`src/rtl/fp_pkg.sv`:
```
// Shared constants and float field helpers for the PinKY int/float conversion unit.
package fp_pkg;

  localparam logic [4:0] OP_ITOF = 5'b10010;
  localparam logic [4:0] OP_FTOI = 5'b10011;

  localparam int unsigned DEFAULT_BIAS = 127;

  localparam logic [1:0] IDLE   = 2'd0;
  localparam logic [1:0] UNPACK = 2'd1;
  localparam logic [1:0] NORM   = 2'd2;
  localparam logic [1:0] ROUND  = 2'd3;

  // Layout is {sign, exp[exp_w], mant[mant_w]}, LSB-aligned in a 64-bit carrier.
  function automatic logic fld_sign(input logic [63:0] w, input int unsigned int_w);
    return w[int_w-1];
  endfunction

  function automatic logic [63:0] fld_exp(input logic [63:0] w, input int unsigned exp_w,
                                          input int unsigned mant_w);
    return (w >> mant_w) & ((64'd1 << exp_w) - 64'd1);
  endfunction

  function automatic logic [63:0] fld_mant(input logic [63:0] w, input int unsigned mant_w);
    return w & ((64'd1 << mant_w) - 64'd1);
  endfunction

  function automatic logic [63:0] fld_pack(input logic sign, input logic [63:0] exp,
                                           input logic [63:0] mant, input int unsigned exp_w,
                                           input int unsigned mant_w);
    logic [63:0] e_m;
    logic [63:0] m_m;
    e_m = exp & ((64'd1 << exp_w) - 64'd1);
    m_m = mant & ((64'd1 << mant_w) - 64'd1);
    return ({63'd0, sign} << (exp_w + mant_w)) | (e_m << mant_w) | m_m;
  endfunction

endpackage

```
`src/rtl/lead_zero_count.sv`:
```
// Combinational leading-zero counter; an all-zero input yields WIDTH.
module lead_zero_count #(
  parameter int unsigned WIDTH = 16
) (
  input  logic [WIDTH-1:0]         data_i,
  output logic [$clog2(WIDTH):0]   count_o
);

  localparam int unsigned CW = $clog2(WIDTH) + 1;

  // Scan upward so the most significant set bit writes last.
  always_comb begin
    count_o = CW'(WIDTH);
    for (int i = 0; i < int'(WIDTH); i++) begin
      if (data_i[i]) begin
        count_o = CW'(int'(WIDTH) - 1 - i);
      end
    end
  end

endmodule

```
`src/rtl/fp_convert_unit.sv`:
```
// Fixed-latency int<->float converter: itof with selectable rounding, ftoi with saturation.
module fp_convert_unit
  import fp_pkg::*;
#(
  parameter int unsigned INT_W       = 16,
  parameter int unsigned EXP_W       = 8,
  parameter int unsigned MANT_W      = 7,
  parameter int unsigned BIAS        = DEFAULT_BIAS,
  parameter logic        RND_DEFAULT = 1'b1
) (
  input  logic             clk,
  input  logic             reset_n,
  input  logic             start,
  input  logic [4:0]       op,
  input  logic             rnd_mode,
  input  logic [INT_W-1:0] operand,
  output logic             ready,
  output logic             done,
  output logic [INT_W-1:0] result,
  output logic             inexact,
  output logic             overflow,
  output logic             invalid
);

  localparam int unsigned LZW = $clog2(INT_W) + 1;
  localparam int unsigned XW  = EXP_W + 1;
  localparam logic [XW-1:0]    EXP_MAX = {1'b0, {EXP_W{1'b1}}};
  localparam logic [INT_W-1:0] INT_MAX = {1'b0, {(INT_W-1){1'b1}}};
  localparam logic [INT_W-1:0] INT_MIN = {1'b1, {(INT_W-1){1'b0}}};
  localparam logic [INT_W-1:0] STICKY_MASK = INT_W'((64'd1 << (INT_W - 2 - MANT_W)) - 64'd1);

  if (1 + EXP_W + MANT_W != INT_W) begin : g_bad_layout
    $fatal(1, "fp_convert_unit: 1+EXP_W+MANT_W must equal INT_W");
  end

  logic [1:0]        state_q, state_d;
  logic [4:0]        op_q;
  logic              rnd_q;
  logic [INT_W-1:0]  opnd_q;
  logic              sign_q;
  logic [INT_W-1:0]  mag_q;
  logic [EXP_W-1:0]  fexp_q;
  logic [MANT_W-1:0] fmant_q;
  logic [INT_W-1:0]  norm_q;
  logic [XW-1:0]     nexp_q;
  logic              zero_q;
  logic              done_q;
  logic [INT_W-1:0]  result_q, result_d;
  logic              inexact_q, inexact_d;
  logic              overflow_q, overflow_d;
  logic              invalid_q, invalid_d;
  logic [LZW-1:0]    lz_cnt;

  lead_zero_count #(
    .WIDTH(INT_W)
  ) u_lzc (
    .data_i (mag_q),
    .count_o(lz_cnt)
  );

  always_comb begin
    state_d = state_q;
    case (state_q)
      IDLE:    if (start) state_d = UNPACK;
      UNPACK:  state_d = NORM;
      NORM:    state_d = ROUND;
      default: state_d = IDLE;
    endcase
  end

  // itof rounding terms
  logic [MANT_W-1:0] mant_t;
  logic              g_bit, s_bit, inc;
  logic [MANT_W:0]   mant_sum;
  logic [XW-1:0]     exp_r;
  // ftoi shift terms
  logic [XW-1:0]     fexp_x, e_x, lsh, rsh;
  logic [INT_W-1:0]  sig, mag_f, lost;

  always_comb begin
    mant_t   = norm_q[INT_W-2 -: MANT_W];
    g_bit    = norm_q[INT_W-2-MANT_W];
    s_bit    = |(norm_q & STICKY_MASK);
    inc      = rnd_q & g_bit & (s_bit | mant_t[0]);
    mant_sum = {1'b0, mant_t} + {{MANT_W{1'b0}}, inc};
    exp_r    = nexp_q + {{EXP_W{1'b0}}, mant_sum[MANT_W]};

    fexp_x = {1'b0, fexp_q};
    e_x    = fexp_x - XW'(BIAS);
    lsh    = e_x - XW'(MANT_W);
    rsh    = XW'(MANT_W) - e_x;
    sig    = INT_W'({1'b1, fmant_q});
    mag_f  = (e_x >= XW'(MANT_W)) ? (sig << lsh) : (sig >> rsh);
    lost   = sig & ((INT_W'(1) << rsh) - INT_W'(1));

    result_d   = '0;
    inexact_d  = 1'b0;
    overflow_d = 1'b0;
    invalid_d  = 1'b0;

    case (op_q)
      OP_ITOF: begin
        if (!zero_q) begin
          inexact_d = g_bit | s_bit;
          if (exp_r >= EXP_MAX) begin
            result_d   = INT_W'(fld_pack(sign_q, 64'(EXP_MAX), 64'd0, EXP_W, MANT_W));
            overflow_d = 1'b1;
          end else begin
            result_d = INT_W'(fld_pack(sign_q, 64'(exp_r), 64'(mant_sum), EXP_W, MANT_W));
          end
        end
      end
      OP_FTOI: begin
        if (fexp_q == '0) begin
          inexact_d = |fmant_q;
        end else if (&fexp_q && |fmant_q) begin
          invalid_d = 1'b1;
        end else if (&fexp_q) begin
          result_d   = sign_q ? INT_MIN : INT_MAX;
          overflow_d = 1'b1;
        end else if (fexp_x < XW'(BIAS)) begin
          inexact_d = 1'b1;
        end else if (e_x >= XW'(INT_W - 1)) begin
          // -2^(INT_W-1) is the one representable value at this magnitude
          if (sign_q && e_x == XW'(INT_W - 1) && fmant_q == '0) begin
            result_d = INT_MIN;
          end else begin
            result_d   = sign_q ? INT_MIN : INT_MAX;
            overflow_d = 1'b1;
          end
        end else begin
          result_d  = sign_q ? (~mag_f + INT_W'(1)) : mag_f;
          inexact_d = (e_x < XW'(MANT_W)) && (|lost);
        end
      end
      default: invalid_d = 1'b1;
    endcase
  end

  always_ff @(posedge clk or negedge reset_n) begin
    if (!reset_n) begin
      state_q    <= IDLE;
      op_q       <= '0;
      rnd_q      <= RND_DEFAULT;
      opnd_q     <= '0;
      sign_q     <= 1'b0;
      mag_q      <= '0;
      fexp_q     <= '0;
      fmant_q    <= '0;
      norm_q     <= '0;
      nexp_q     <= '0;
      zero_q     <= 1'b0;
      done_q     <= 1'b0;
      result_q   <= '0;
      inexact_q  <= 1'b0;
      overflow_q <= 1'b0;
      invalid_q  <= 1'b0;
    end else begin
      state_q <= state_d;
      done_q  <= 1'b0;
      case (state_q)
        IDLE: begin
          if (start) begin
            op_q   <= op;
            rnd_q  <= rnd_mode;
            opnd_q <= operand;
          end
        end
        UNPACK: begin
          sign_q  <= fld_sign(64'(opnd_q), INT_W);
          mag_q   <= opnd_q[INT_W-1] ? (~opnd_q + INT_W'(1)) : opnd_q;
          fexp_q  <= EXP_W'(fld_exp(64'(opnd_q), EXP_W, MANT_W));
          fmant_q <= MANT_W'(fld_mant(64'(opnd_q), MANT_W));
        end
        NORM: begin
          norm_q <= mag_q << lz_cnt;
          nexp_q <= XW'(BIAS) + XW'(INT_W - 1) - XW'(lz_cnt);
          zero_q <= (lz_cnt == LZW'(INT_W));
        end
        default: begin
          result_q   <= result_d;
          inexact_q  <= inexact_d;
          overflow_q <= overflow_d;
          invalid_q  <= invalid_d;
          done_q     <= 1'b1;
        end
      endcase
    end
  end

  assign ready    = (state_q == IDLE);
  assign done     = done_q;
  assign result   = result_q;
  assign inexact  = inexact_q;
  assign overflow = overflow_q;
  assign invalid  = invalid_q;

endmodule

```
`config.mk`:
```
export PLATFORM = asap7
export DESIGN_NAME = fp_convert_unit
export DESIGN_NICKNAME = d
export VERILOG_FILES = /design/src/rtl/fp_pkg.sv /design/src/rtl/lead_zero_count.sv /design/src/rtl/fp_convert_unit.sv
export SDC_FILE = /design/constraint.sdc
export NUM_CORES = 1
export LEC_CHECK = 0
export BUFFER_PORTS_ARGS = -buffer_cell BUFx2_ASAP7_75t_R
export CAP_MARGIN = 10
export CORE_UTILIZATION = 62
export CORNER = WC
export DETAILED_ROUTE_END_ITERATION = 10
export GPL_ROUTABILITY_DRIVEN = 0
export PLACE_DENSITY = 0.83
export SLEW_MARGIN = 20
export SYNTH_ARGS = -nofsm -noshare
export SYNTH_HDL_FRONTEND = slang
export SYNTH_HIERARCHICAL = 1
export SYNTH_MINIMUM_KEEP_SIZE = 0
export SYNTH_SLANG_ARGS = --single-unit
```
`constraint.sdc`:
```
# times in ps, capacitances in fF
create_clock -name clk -period 990 [get_ports clk]
set_clock_uncertainty 20 [all_clocks]
set_input_delay 247.5 -clock clk [delete_from_list [all_inputs] [get_ports clk]]
set_output_delay 247.5 -clock clk [all_outputs]
set_load 0.5 [all_outputs]
```
### After elaboration in Yosys (flattened, before gate mapping)

Cells that the tools add are included.

| word-level totals | value |
|---|---|
| logic and storage cells | 114 |
| latch bits | 0 |
| output and inout port bits | 21 |
| memory bits (writable) | 0 |
| memories | 0 |
| ROM bits | 0 |
| input port bits | 25 |
| flip-flop bits (word level) | 101 |

| operators by class | value |
|---|---|
| div/mod/pow operators | 0 |
| bitwise gates (word level) | 9 |
| $add $sub $neg | 9 |
| multiplexer cells | 51 |
| shifts and indexed selects | 4 |
| order comparisons | 5 |
| reductions and logical operators | 13 |
| equal/unequal tests | 7 |
| $mul | 0 |

Operators by type and width:

| kind | count |
|---|---|
| $mux W16 | 12 |
| $mux W5 | 16 |
| $add A16 B1 Y16 const B | 2 |
| $not A16 Y16 | 2 |
| $pmux W16 S2 | 1 |
| $mux W1 | 17 |
| $and A8 B16 Y16 | 1 |
| $or A16 B15 Y16 | 1 |
| $or A16 B7 Y16 | 1 |
| $reduce_or A16 Y1 | 1 |
| $shl A1 B9 Y16 const A | 1 |
| $shl A16 B5 Y15 | 1 |
| $shl A8 B9 Y16 | 1 |
| $shr A8 B9 Y16 | 1 |
| $sub A16 B1 Y16 const B | 1 |
| $eq A5 B5 Y1 const B | 3 |
| $reduce_or A7 Y1 | 2 |
| $add A9 B1 Y9 | 1 |
| $eq A9 B4 Y1 const B | 1 |
| $ge A9 B3 Y1 const B | 1 |
| $ge A9 B4 Y1 const B | 1 |
| $ge A9 B8 Y1 const B | 1 |
| $lt A9 B3 Y1 const B | 1 |
| $sub A3 B9 Y9 const A | 1 |
| 20 further kinds | 27 |

### Logic depth before layout (Yosys ltp)

Gate-level depths: netlist of run 1.

| logic depth | value |
|---|---|
| depth after elaboration | 17 |
| mapped depth | 16 |
| mapped depth without buffers | 14 |

### Hierarchy

The synthesis of run 1 kept the hierarchy.

By module, submodules not included:

| module | cells an instance | times used | sequential area each (um^2) | area each (um^2) |
|---|---|---|---|---|
| fp_convert_unit | 834 | 1 | 37.150 | 108.023 |
| lead_zero_count | 36 | 1 | 0.000 | 3.062 |

### Worst setup path before layout of run 1

Ideal clock, no wire load.

| path | value |
|---|---|
| kind | register to register |
| start | register fexp_q[0] |
| end | register result_q[10] (netlist: result[10]) |
| library setup time | 35.6 ps |
| path buffers | 3 |
| data arrival time | 699.8 ps |
| cell stages (with the launch flop) | 13 |
| clock period less this slack | 755.4 ps |
| setup slack | 234.6 ps |
| data required time | 934.4 ps |
| cell sequence | DFFASRHQNx1 -> BUFx4f -> OR4x1 -> OA211x2 -> BUFx6f -> OA211x2 -> AO32x1 -> OR4x1 -> OR4x1 -> BUFx6f -> OA31x2 -> XOR2x2 -> OA222x2 |

| on the way | value |
|---|---|
| word-level cells in the longest chain between the ends | 13 |
| elaborated cells on any way between the ends | 25 |

RTL lines:

| item | line | text |
|---|---|---|
| start: declaration | fp_convert_unit.sv:42 | `logic [EXP_W-1:0] fexp_q;` |
| start signal: assignment | fp_convert_unit.sv:172 | `fexp_q <= EXP_W'(fld_exp(64'(opnd_q), EXP_W, MANT_W));` |
| $sub A8 B7 Y9 | fp_convert_unit.sv:89 | `e_x = fexp_x - XW'(BIAS);` |
| $sub A3 B9 Y9 / $sub A9 B3 Y9 (equally long branches) | fp_convert_unit.sv:91, fp_convert_unit.sv:90 |  |
| $shr A8 B9 Y16 / $shl A8 B9 Y16 (equally long branches) | fp_convert_unit.sv:93 | `mag_f = (e_x >= XW'(MANT_W)) ? (sig << lsh) : (sig >> rsh);` |
| $mux W16 | fp_convert_unit.sv:93 |  |
| $not A16 Y16 | fp_convert_unit.sv:132 | `result_d = sign_q ? (~mag_f + INT_W'(1)) : mag_f;` |
| $add A16 B1 Y16 | fp_convert_unit.sv:132 |  |
| $mux W16 | fp_convert_unit.sv:132 |  |
| $mux W16 | fp_convert_unit.sv:123 | `end else if (e_x >= XW'(INT_W - 1)) begin` |
| $mux W16 | fp_convert_unit.sv:121 | `end else if (fexp_x < XW'(BIAS)) begin` |
| $mux W16 | fp_convert_unit.sv:118 | `end else if (&fexp_q) begin` |
| $mux W16 | fp_convert_unit.sv:116 | `end else if (&fexp_q && \|fmant_q) begin` |
| $mux W16 (*) | fp_convert_unit.sv:114 | `if (fexp_q == '0) begin` |
| $pmux W16 S2 (*) | fp_convert_unit.sv:101 | `case (op_q)` |
| end signal: assignment | fp_convert_unit.sv:181 | `result_q <= result_d;` |
| end: declaration | fp_convert_unit.sv:48 | `logic [INT_W-1:0] result_q, result_d;` |

Mark *: on every way between the ends. The rest lies on a longest branch, timed or not.
A chain may end at the register's enable or synchronous reset.

### Final worst setup path of run 1

| path | value |
|---|---|
| start | register fexp_q[2] |
| end | register result_q[10] (netlist: result[10]) |

The elaborated chain is that of the path after synthesis.

==> results of run 1 <==
[Yosys cell counts, types with 2 or more instances]
cell                     instances  area, um2
AO22x1_ASAP7_75t_R               9       1.18
AO211x2_ASAP7_75t_R              6       1.40
AO21x1_ASAP7_75t_R              97       8.49
OR4x1_ASAP7_75t_R               17       1.74
OAI22x1_ASAP7_75t_R              8       1.17
AND5x1_ASAP7_75t_R               4      0.467
OR5x1_ASAP7_75t_R                3      0.350
OR2x2_ASAP7_75t_R               17       1.49
OR3x1_ASAP7_75t_R               41       3.59
AO222x2_ASAP7_75t_R              3      0.525
NOR3x1_ASAP7_75t_R               2      0.321
AND4x1_ASAP7_75t_R              13       1.33
DFFASRHQNx1_ASAP7_75t_R         98       37.1
BUFx6f_ASAP7_75t_R               2      0.292
OA221x2_ASAP7_75t_R              2      0.467
XNOR2x2_ASAP7_75t_R             15       2.41
AO221x1_ASAP7_75t_R              9       1.31
OAI21x1_ASAP7_75t_R             21       2.45
AND3x1_ASAP7_75t_R              34       2.97
BUFx2_ASAP7_75t_R               67       4.88
OA31x2_ASAP7_75t_R               3      0.656
OA222x2_ASAP7_75t_R              3      0.525
NOR2x1_ASAP7_75t_R              41       3.59
AO32x1_ASAP7_75t_R              14       1.63
OA22x2_ASAP7_75t_R               5      0.729
NAND2x1_ASAP7_75t_R             54       4.72
AOI21x1_ASAP7_75t_R             17       1.98
AOI211x1_ASAP7_75t_R             5      0.875
XOR2x2_ASAP7_75t_R              17       2.73
INVx1_ASAP7_75t_R               93       4.07
AOI221x1_ASAP7_75t_R             2      0.408
OA211x2_ASAP7_75t_R             43       5.02
OA21x2_ASAP7_75t_R              61       6.23
AND2x2_ASAP7_75t_R              40       3.50
[cells by family (layout without fill, tap and decap cells)]
family	count (synthesis)	in the layout	synth area share, %
other cells	1	98	0.0394
xor+xnor	32	32	4.62
buf+inv	163	168	8.43
compound gates	309	309	31.7
simple gates	267	267	21.8
flops	98	98	33.4
[where the power goes]
| group | switching [mW] | internal [mW] | total (mW) |
|---|---|---|---|
| clock network | 0.0332 | 0.0222 | 0.0554 |
| logic | 0.254 | 0.268 | 0.523 |
| registers | 0.0585 | 0.154 | 0.212 |
[per-stage QoR]
step / cells / power [mW] / util [%]
after floorplan: 967 / 0.684 / -
after global placement: 1052 / 0.724 / 66.4
after detailed placement: 1052 / 0.730 / 66.4
after CTS: 1068 / 0.784 / 67.7
after global routing: 1070 / 0.821 / 67.9
final: 1070 / 0.791 / 67.9
[cell type report]
type / count / area, um2
tie cells: 98 / 4.29
fillers: 981 / 56.7
well taps: 98 / 2.86
clock inverters: 5 / 0.919
repair buffers: 59 / 4.65
flip-flops and latches: 98 / 37.1
clock buffers: 11 / 1.33
multi-input cells: 608 / 64.5
inverters: 93 / 4.07
[path summary, 6_finish.rpt]
path                                       start                      to  slack [ps]  cells after the start
min in group asynchronous                reset_n   norm_q[6]$_DFFE_PN0P_         167                      1
hold / removal             norm_q[0]$_DFFE_PN0P_   norm_q[0]$_DFFE_PN0P_          62                      1
max in group asynchronous                reset_n   norm_q[9]$_DFFE_PN0P_         581                      2
setup reg to reg           fexp_q[2]$_DFFE_PN0P_  result[10]$_DFFE_PN0N_         126                     10
hold reg to reg            norm_q[0]$_DFFE_PN0P_   norm_q[0]$_DFFE_PN0P_          62                      1
setup / recovery           fexp_q[2]$_DFFE_PN0P_  result[10]$_DFFE_PN0N_         126                     10
[routing by layer]
| layer | track usage [%] | vias up |
|---|---|---|
| M1 | - | 3165 |
| M2 | 29.3 | 4504 |
| M3 | 23.1 | 582 |
| M4 | 2.38 | 30 |
| M5 | 1.90 | 0 |
| M6 | 0 | 0 |
| M7 | 0 | - |
[cell usage in the layout (no fill, tap or decap), types with 5 or more instances in the layout]
master | netlist | layout
OR2x2_ASAP7_75t_R | 17 | 17
DFFASRHQNx1_ASAP7_75t_R | 98 | 98
NAND2x1_ASAP7_75t_R | 54 | 54
XOR2x2_ASAP7_75t_R | 17 | 17
AND4x1_ASAP7_75t_R | 13 | 13
BUFx2_ASAP7_75t_R | 67 | 52
OR4x1_ASAP7_75t_R | 17 | 17
AO32x1_ASAP7_75t_R | 14 | 14
AND2x2_ASAP7_75t_R | 40 | 40
AO22x1_ASAP7_75t_R | 9 | 9
NOR2x1_ASAP7_75t_R | 41 | 41
INVx1_ASAP7_75t_R | 93 | 93
AO21x1_ASAP7_75t_R | 97 | 97
OAI22x1_ASAP7_75t_R | 8 | 8
OA21x2_ASAP7_75t_R | 61 | 61
AOI211x1_ASAP7_75t_R | 5 | 5
AO211x2_ASAP7_75t_R | 6 | 6
AND3x1_ASAP7_75t_R | 34 | 34
XNOR2x2_ASAP7_75t_R | 15 | 15
AO221x1_ASAP7_75t_R | 9 | 9
OR3x1_ASAP7_75t_R | 41 | 41
BUFx4_ASAP7_75t_R | 0 | 10
TIEHIx1_ASAP7_75t_R | 1 | 98
OA22x2_ASAP7_75t_R | 5 | 5
OA211x2_ASAP7_75t_R | 43 | 43
OAI21x1_ASAP7_75t_R | 21 | 21
AOI21x1_ASAP7_75t_R | 17 | 17
[state kept, by name (all words and copies together) (netlist names)]
register,count
zero_q,1
mag_q,16
norm_q,15
done,1
inexact,1
state_q,2
opnd_q,16
overflow,1
nexp_q,7
result,16
op_q,5
rnd_q,1
sign_q,1
invalid,1
fexp_q,8
fmant_q,6
[critical path: stages, from the launching register on]
cell                     delay, ps
DFFASRHQNx1_ASAP7_75t_R        161
BUFx2_ASAP7_75t_R               79
OR3x1_ASAP7_75t_R               67
AND3x1_ASAP7_75t_R              51
OA211x2_ASAP7_75t_R             70
AO32x1_ASAP7_75t_R              61
OR4x1_ASAP7_75t_R               62
OR4x1_ASAP7_75t_R              113
OA31x2_ASAP7_75t_R              51
XOR2x2_ASAP7_75t_R              51
OA222x2_ASAP7_75t_R             48
==> out/metrics.cfg, run 1 <==
[route]
wl_m4_um = 269
dr.first_iter.drc_count = 268
first_pass_iters = 4
wirelength_mm = 2.23
route.antenna.remaining_nets = 0
route.detailed.drc = 0
m3RoutedLength_mm = 1.12
wl_per_cell_um = 2.08
route.vias.total = 8281
highest-signal-layer = M5
post_drt_via_cell_ratio = 7.74
wirelength_m2_um = 814

[logic_synthesis]
synth-async-reset-ratio_pct = 100
synth_seq_area_share_pct = 33.4
synth_cell_types = 38
synth_ff_type = DFFASRHQNx1_ASAP7_75t_R
netlist_area_um2 = 111
yosys_warnings = 33
syn_area_per_cell_um2 = 0.128
post_synth_inst_count = 870
synth_seq_cells = 98

[grt]
grt_start_max_net_pins = 63
first_global_vias = 7118
first_pass_grt_wire_length_mm = 3.53
gr-usage-all-layers_pct = 11.6
overflow = 0

[clocking]
clock_tree_from_tritoncts = built
cts_hold_repair.buffers = 0
htree_num_levels = 3
cts.repair.resized = 0
cts.path.max_buffers = 2
worstSkewPairLatency_ps = 99
cts.sink_count = 98
cts.repair_timing.setup_buffer_count = 0
cts.clk_slew.worst_paths_ps = 48
numCtsBuffers = 9
clock_root_buffer = BUFx4_ASAP7_75t_R

[pwr]
leakage_nw = 1140
power.density_nw_per_um2 = 6600
irDropWorstVdd_mv = 2.10

[floorplanning]
fp-row-count = 49
die_area_um2 = 237
height_of_the_die_um = 15.4
fp.coreArea_um2 = 176
floorplan.initialDensity_pct = 63.0
boundaryPins = 46
floorplan.die.width_um = 15.4

[worst_setup_path]
critical_path.max_fanout = 14
critical_path_startpoint_category = register
critPathKind = reg -> reg
crit_required_ps = 1042
arrival_time_at_the_worst_endpoint_ps = 916
setup.worst_path.end_class = register

[run_status]
status = finished clean

[sta]
unrepaired_setup_endpoints_after_global_routing = false
final.min_clock_period_ps = 864
final_min_period_over_clock_period_pct = 87.3
holdWs_ps = 62.3
final_max_slew_viol_count = 0
worstMarginPinSlew_ps = 231
tns_ps = 0
timing.max_slew.rel_slack_pct = 27.8
report.final.setup_viol = 0
achievable-frequency_ghz = 1.16
report.final.hold_viol_count = 0
final_critical_path_setup_slack_ps = 126

[layout]
final_std_cell_area_no_fill_um2 = 120
syn_to_final_growth_pct = 7.84
drive_gt1_share_pct = 29.8
final_net_count = 992
antenna_cells_inserted = 0

[placement]
preCtsSetupSlack_ps = 139
post-dp-hpwl_mm = 1.68
io_buffer_count = 45
placedInstanceArea_um2 = 117

[min_path]
hold_path.class = reg -> reg

[job]
number_of_violations_of_the_max_capacitance_limit = 0

Power figures use the tool's default switching activity.
==> run 2: changes to the inputs <==
--- a/config.mk
+++ b/config.mk
@@ -7,11 +7,12 @@
 export LEC_CHECK = 0
 export BUFFER_PORTS_ARGS = -buffer_cell BUFx2_ASAP7_75t_R
 export CAP_MARGIN = 10
-export CORE_UTILIZATION = 62
+export CORE_UTILIZATION = 63
 export CORNER = WC
+export CTS_BUF_LIST = BUFx8_ASAP7_75t_R
 export DETAILED_ROUTE_END_ITERATION = 10
 export GPL_ROUTABILITY_DRIVEN = 0
-export PLACE_DENSITY = 0.83
+export PLACE_DENSITY = 0.94
 export SLEW_MARGIN = 20
 export SYNTH_ARGS = -nofsm -noshare
 export SYNTH_HDL_FRONTEND = slang
==> run 2 against run 1 <==
Compared with the run above: design area grew 0.29%; via count is 2.3% higher; global-route usage barely moved; clock power up 11%; total power rose by 1.4%; sequential power grew 2%; first-iteration DRC count is 7.1% lower; largest cell class unchanged.
==> out/metrics.cfg, run 2 (synthesis gave the netlist of run 1 again) <==
[layout]
mostFrequentLayoutCells = DFFASRHQNx1_ASAP7_75t_R, TIEHIx1_ASAP7_75t_R, AO21x1_ASAP7_75t_R
finalNonFillerCells = 1070  ; unchanged
drive_gt1_share_pct = 29.9  ; +0.041 points
final_net_count = 994  ; +0.20%
n_fill_cell = 854  ; -13%
antenna_cells_inserted = 0  ; unchanged
syn_to_final_growth_pct = 8.15
final_std_cell_area_no_fill_um2 = 120  ; +0.29%

[route]
post_drt_via_cell_ratio = 7.92  ; +2.3%
route.vias.total = 8475  ; +2.3%
m3RoutedLength_mm = 1.13  ; +0.98%
dr.first_iter.drc_count = 249  ; -7.1%
wl_m4_um = 306  ; +14%
route.antenna.remaining_nets = 0  ; unchanged
wirelength_mm = 2.23  ; +0.13%
wirelength_m2_um = 757  ; -7.0%
route.detailed.drc = 0  ; unchanged
first_pass_iters = 4  ; unchanged
wl_per_cell_um = 2.09  ; +0.13%

[worst_setup_path]
crit_required_ps = 1020  ; -22 ps
setup.worst_path.end_class = register
critical_path.max_fanout = 18  ; +4
r2r_end = norm_q[13]$_DFFE_PN0P_
r2r_setup_slack_ps = 146  ; +20 ps
critical_path_startpoint_category = register
arrival_time_at_the_worst_endpoint_ps = 874  ; -42 ps
worstSetupStartpoint = mag_q[0]$_DFFE_PN0P_
rr_worst_depth = 13  ; +3
worstReg2RegStart = mag_q[0]$_DFFE_PN0P_
critPathKind = reg -> reg

[floorplanning]
floorplan.die.width_um = 15.3  ; -0.70%
floorplan.initialDensity_pct = 64.8  ; +1.8 points
fp-row-count = 48  ; -2.0%
die_area_um2 = 233  ; -1.4%
fp.coreArea_um2 = 171  ; -2.8%
height_of_the_die_um = 15.3  ; -0.70%
boundaryPins = 46  ; unchanged

[min_path]
whs_path_depth = 1  ; unchanged
hold_start = invalid$_DFFE_PN0N_
whs_endpoint = invalid$_DFFE_PN0N_
hold_path.class = reg -> reg

[placement]
dp.cells = 1050  ; -0.19%
placedInstanceArea_um2 = 117  ; about the same
post-dp-hpwl_mm = 1.68  ; about the same
io_buffer_count = 45  ; unchanged
preCtsSetupSlack_ps = 155  ; +16.3 ps

[job]
number_of_violations_of_the_max_capacitance_limit = 0  ; unchanged

[sta]
final.min_clock_period_ps = 844  ; -20.0 ps
worstMarginPinSlew_ps = 217  ; -14.2 ps
report.final.setup_viol = 0  ; unchanged
achievable-frequency_ghz = 1.18  ; +2.4%
timing.max_slew.rel_slack_pct = 32.3  ; +4.4 points
report.final.hold_viol_count = 0  ; unchanged
unrepaired_setup_endpoints_after_global_routing = false
holdWs_ps = 64.1  ; +1.78 ps
final_max_slew_viol_count = 0  ; unchanged
tns_ps = 0  ; unchanged
final_min_period_over_clock_period_pct = 85.3  ; -2.0 points
final_critical_path_setup_slack_ps = 146  ; +20.0 ps

[pwr]
irDropWorstVdd_mv = 2.16  ; +2.7%
leakage_nw = 1150  ; +1.2%
power.density_nw_per_um2 = 6670  ; +1.1%

[run_status]
status = finished clean

[clocking]
cts.path.max_buffers = 2  ; unchanged
htree_num_levels = 3  ; unchanged
clock_tree_from_tritoncts = built
cts_hold_repair.buffers = 0  ; unchanged
worstSkewPairLatency_ps = 81  ; -18 ps
clock_root_buffer = BUFx8_ASAP7_75t_R
cts.repair_timing.setup_buffer_count = 0  ; unchanged
cts.clk_slew.worst_paths_ps = 31  ; -17 ps
cts.sink_count = 98  ; unchanged
numCtsBuffers = 9  ; unchanged
cts.repair.resized = 0  ; unchanged

[grt]
first_global_vias = 7208  ; +1.3%
grt_start_max_net_pins = 52  ; -17%
overflow = 0  ; unchanged
first_pass_grt_wire_length_mm = 3.51  ; -0.59%
gr-usage-all-layers_pct = 11.6  ; about the same

## run 2: through the flow
step | util [%] | power, mW
global route | 70.1 | 0.830
floorplan | - | 0.684
detailed placement | 68.3 | 0.730
finish | 70.1 | 0.802
CTS | 69.7 | 0.790
global placement | 68.3 | 0.722
## run 2: worst max-delay path by stage
stage / slack (ps) / depth (start not counted) / to
finish: 146 / 13 / norm_q[13]$_DFFE_PN0P_
CTS: 153 / 9 / result[10]$_DFFE_PN0N_
floorplan: 235 / 12 / result[10]$_DFFE_PN0N_
detailed placement: 155 / 9 / result[10]$_DFFE_PN0N_
global placement: 163 / 9 / result[10]$_DFFE_PN0N_
global route: 125 / 13 / norm_q[13]$_DFFE_PN0P_
## run 2: layout make-up
class	instances	area, um2	area share, %
tie cells	98	4.29	3.57
inverters	93	4.07	3.39
clock inverters	7	0.846	0.704
clock buffers	9	1.57	1.31
repair buffers	61	4.88	4.07
flip-flops and latches	98	37.1	30.9
multi-input cells	608	64.5	53.7
well taps	96	2.80	2.33
## run 2: power breakdown
| part | switching, mW | internal (mW) |
|---|---|---|
| Sequential | 0.0623 | 0.154 |
| Clock | 0.0341 | 0.0274 |
| Combinational | 0.254 | 0.269 |
| Total | 0.350 | 0.450 |
## run 2: routing by layer
| metal | up-vias | global-route usage (%) | part of all wire, % |
|---|---|---|---|
| M1 | 3169 | - | - |
| M6 | 0 | 0 | 0 |
| M2 | 4563 | 27.9 | 34 |
| M7 | - | 0 | 0 |
| M4 | 43 | 2.70 | 14 |
| M3 | 700 | 23.5 | 51 |
| M5 | 0 | 2.41 | 1.7 |
## run 2: worst max-delay path: stages, from the launching register on
cell and delay [ps]:
DFFASRHQNx1_ASAP7_75t_R 139, INVx1_ASAP7_75t_R 81, INVx1_ASAP7_75t_R 25, OA211x2_ASAP7_75t_R 51, OA21x2_ASAP7_75t_R 38, OA211x2_ASAP7_75t_R 51
OAI22x1_ASAP7_75t_R 100, INVx1_ASAP7_75t_R 70, AO21x1_ASAP7_75t_R 51, OR2x2_ASAP7_75t_R 46, AND2x2_ASAP7_75t_R 35, AOI21x1_ASAP7_75t_R 24
AO222x2_ASAP7_75t_R 45, AO22x1_ASAP7_75t_R 35
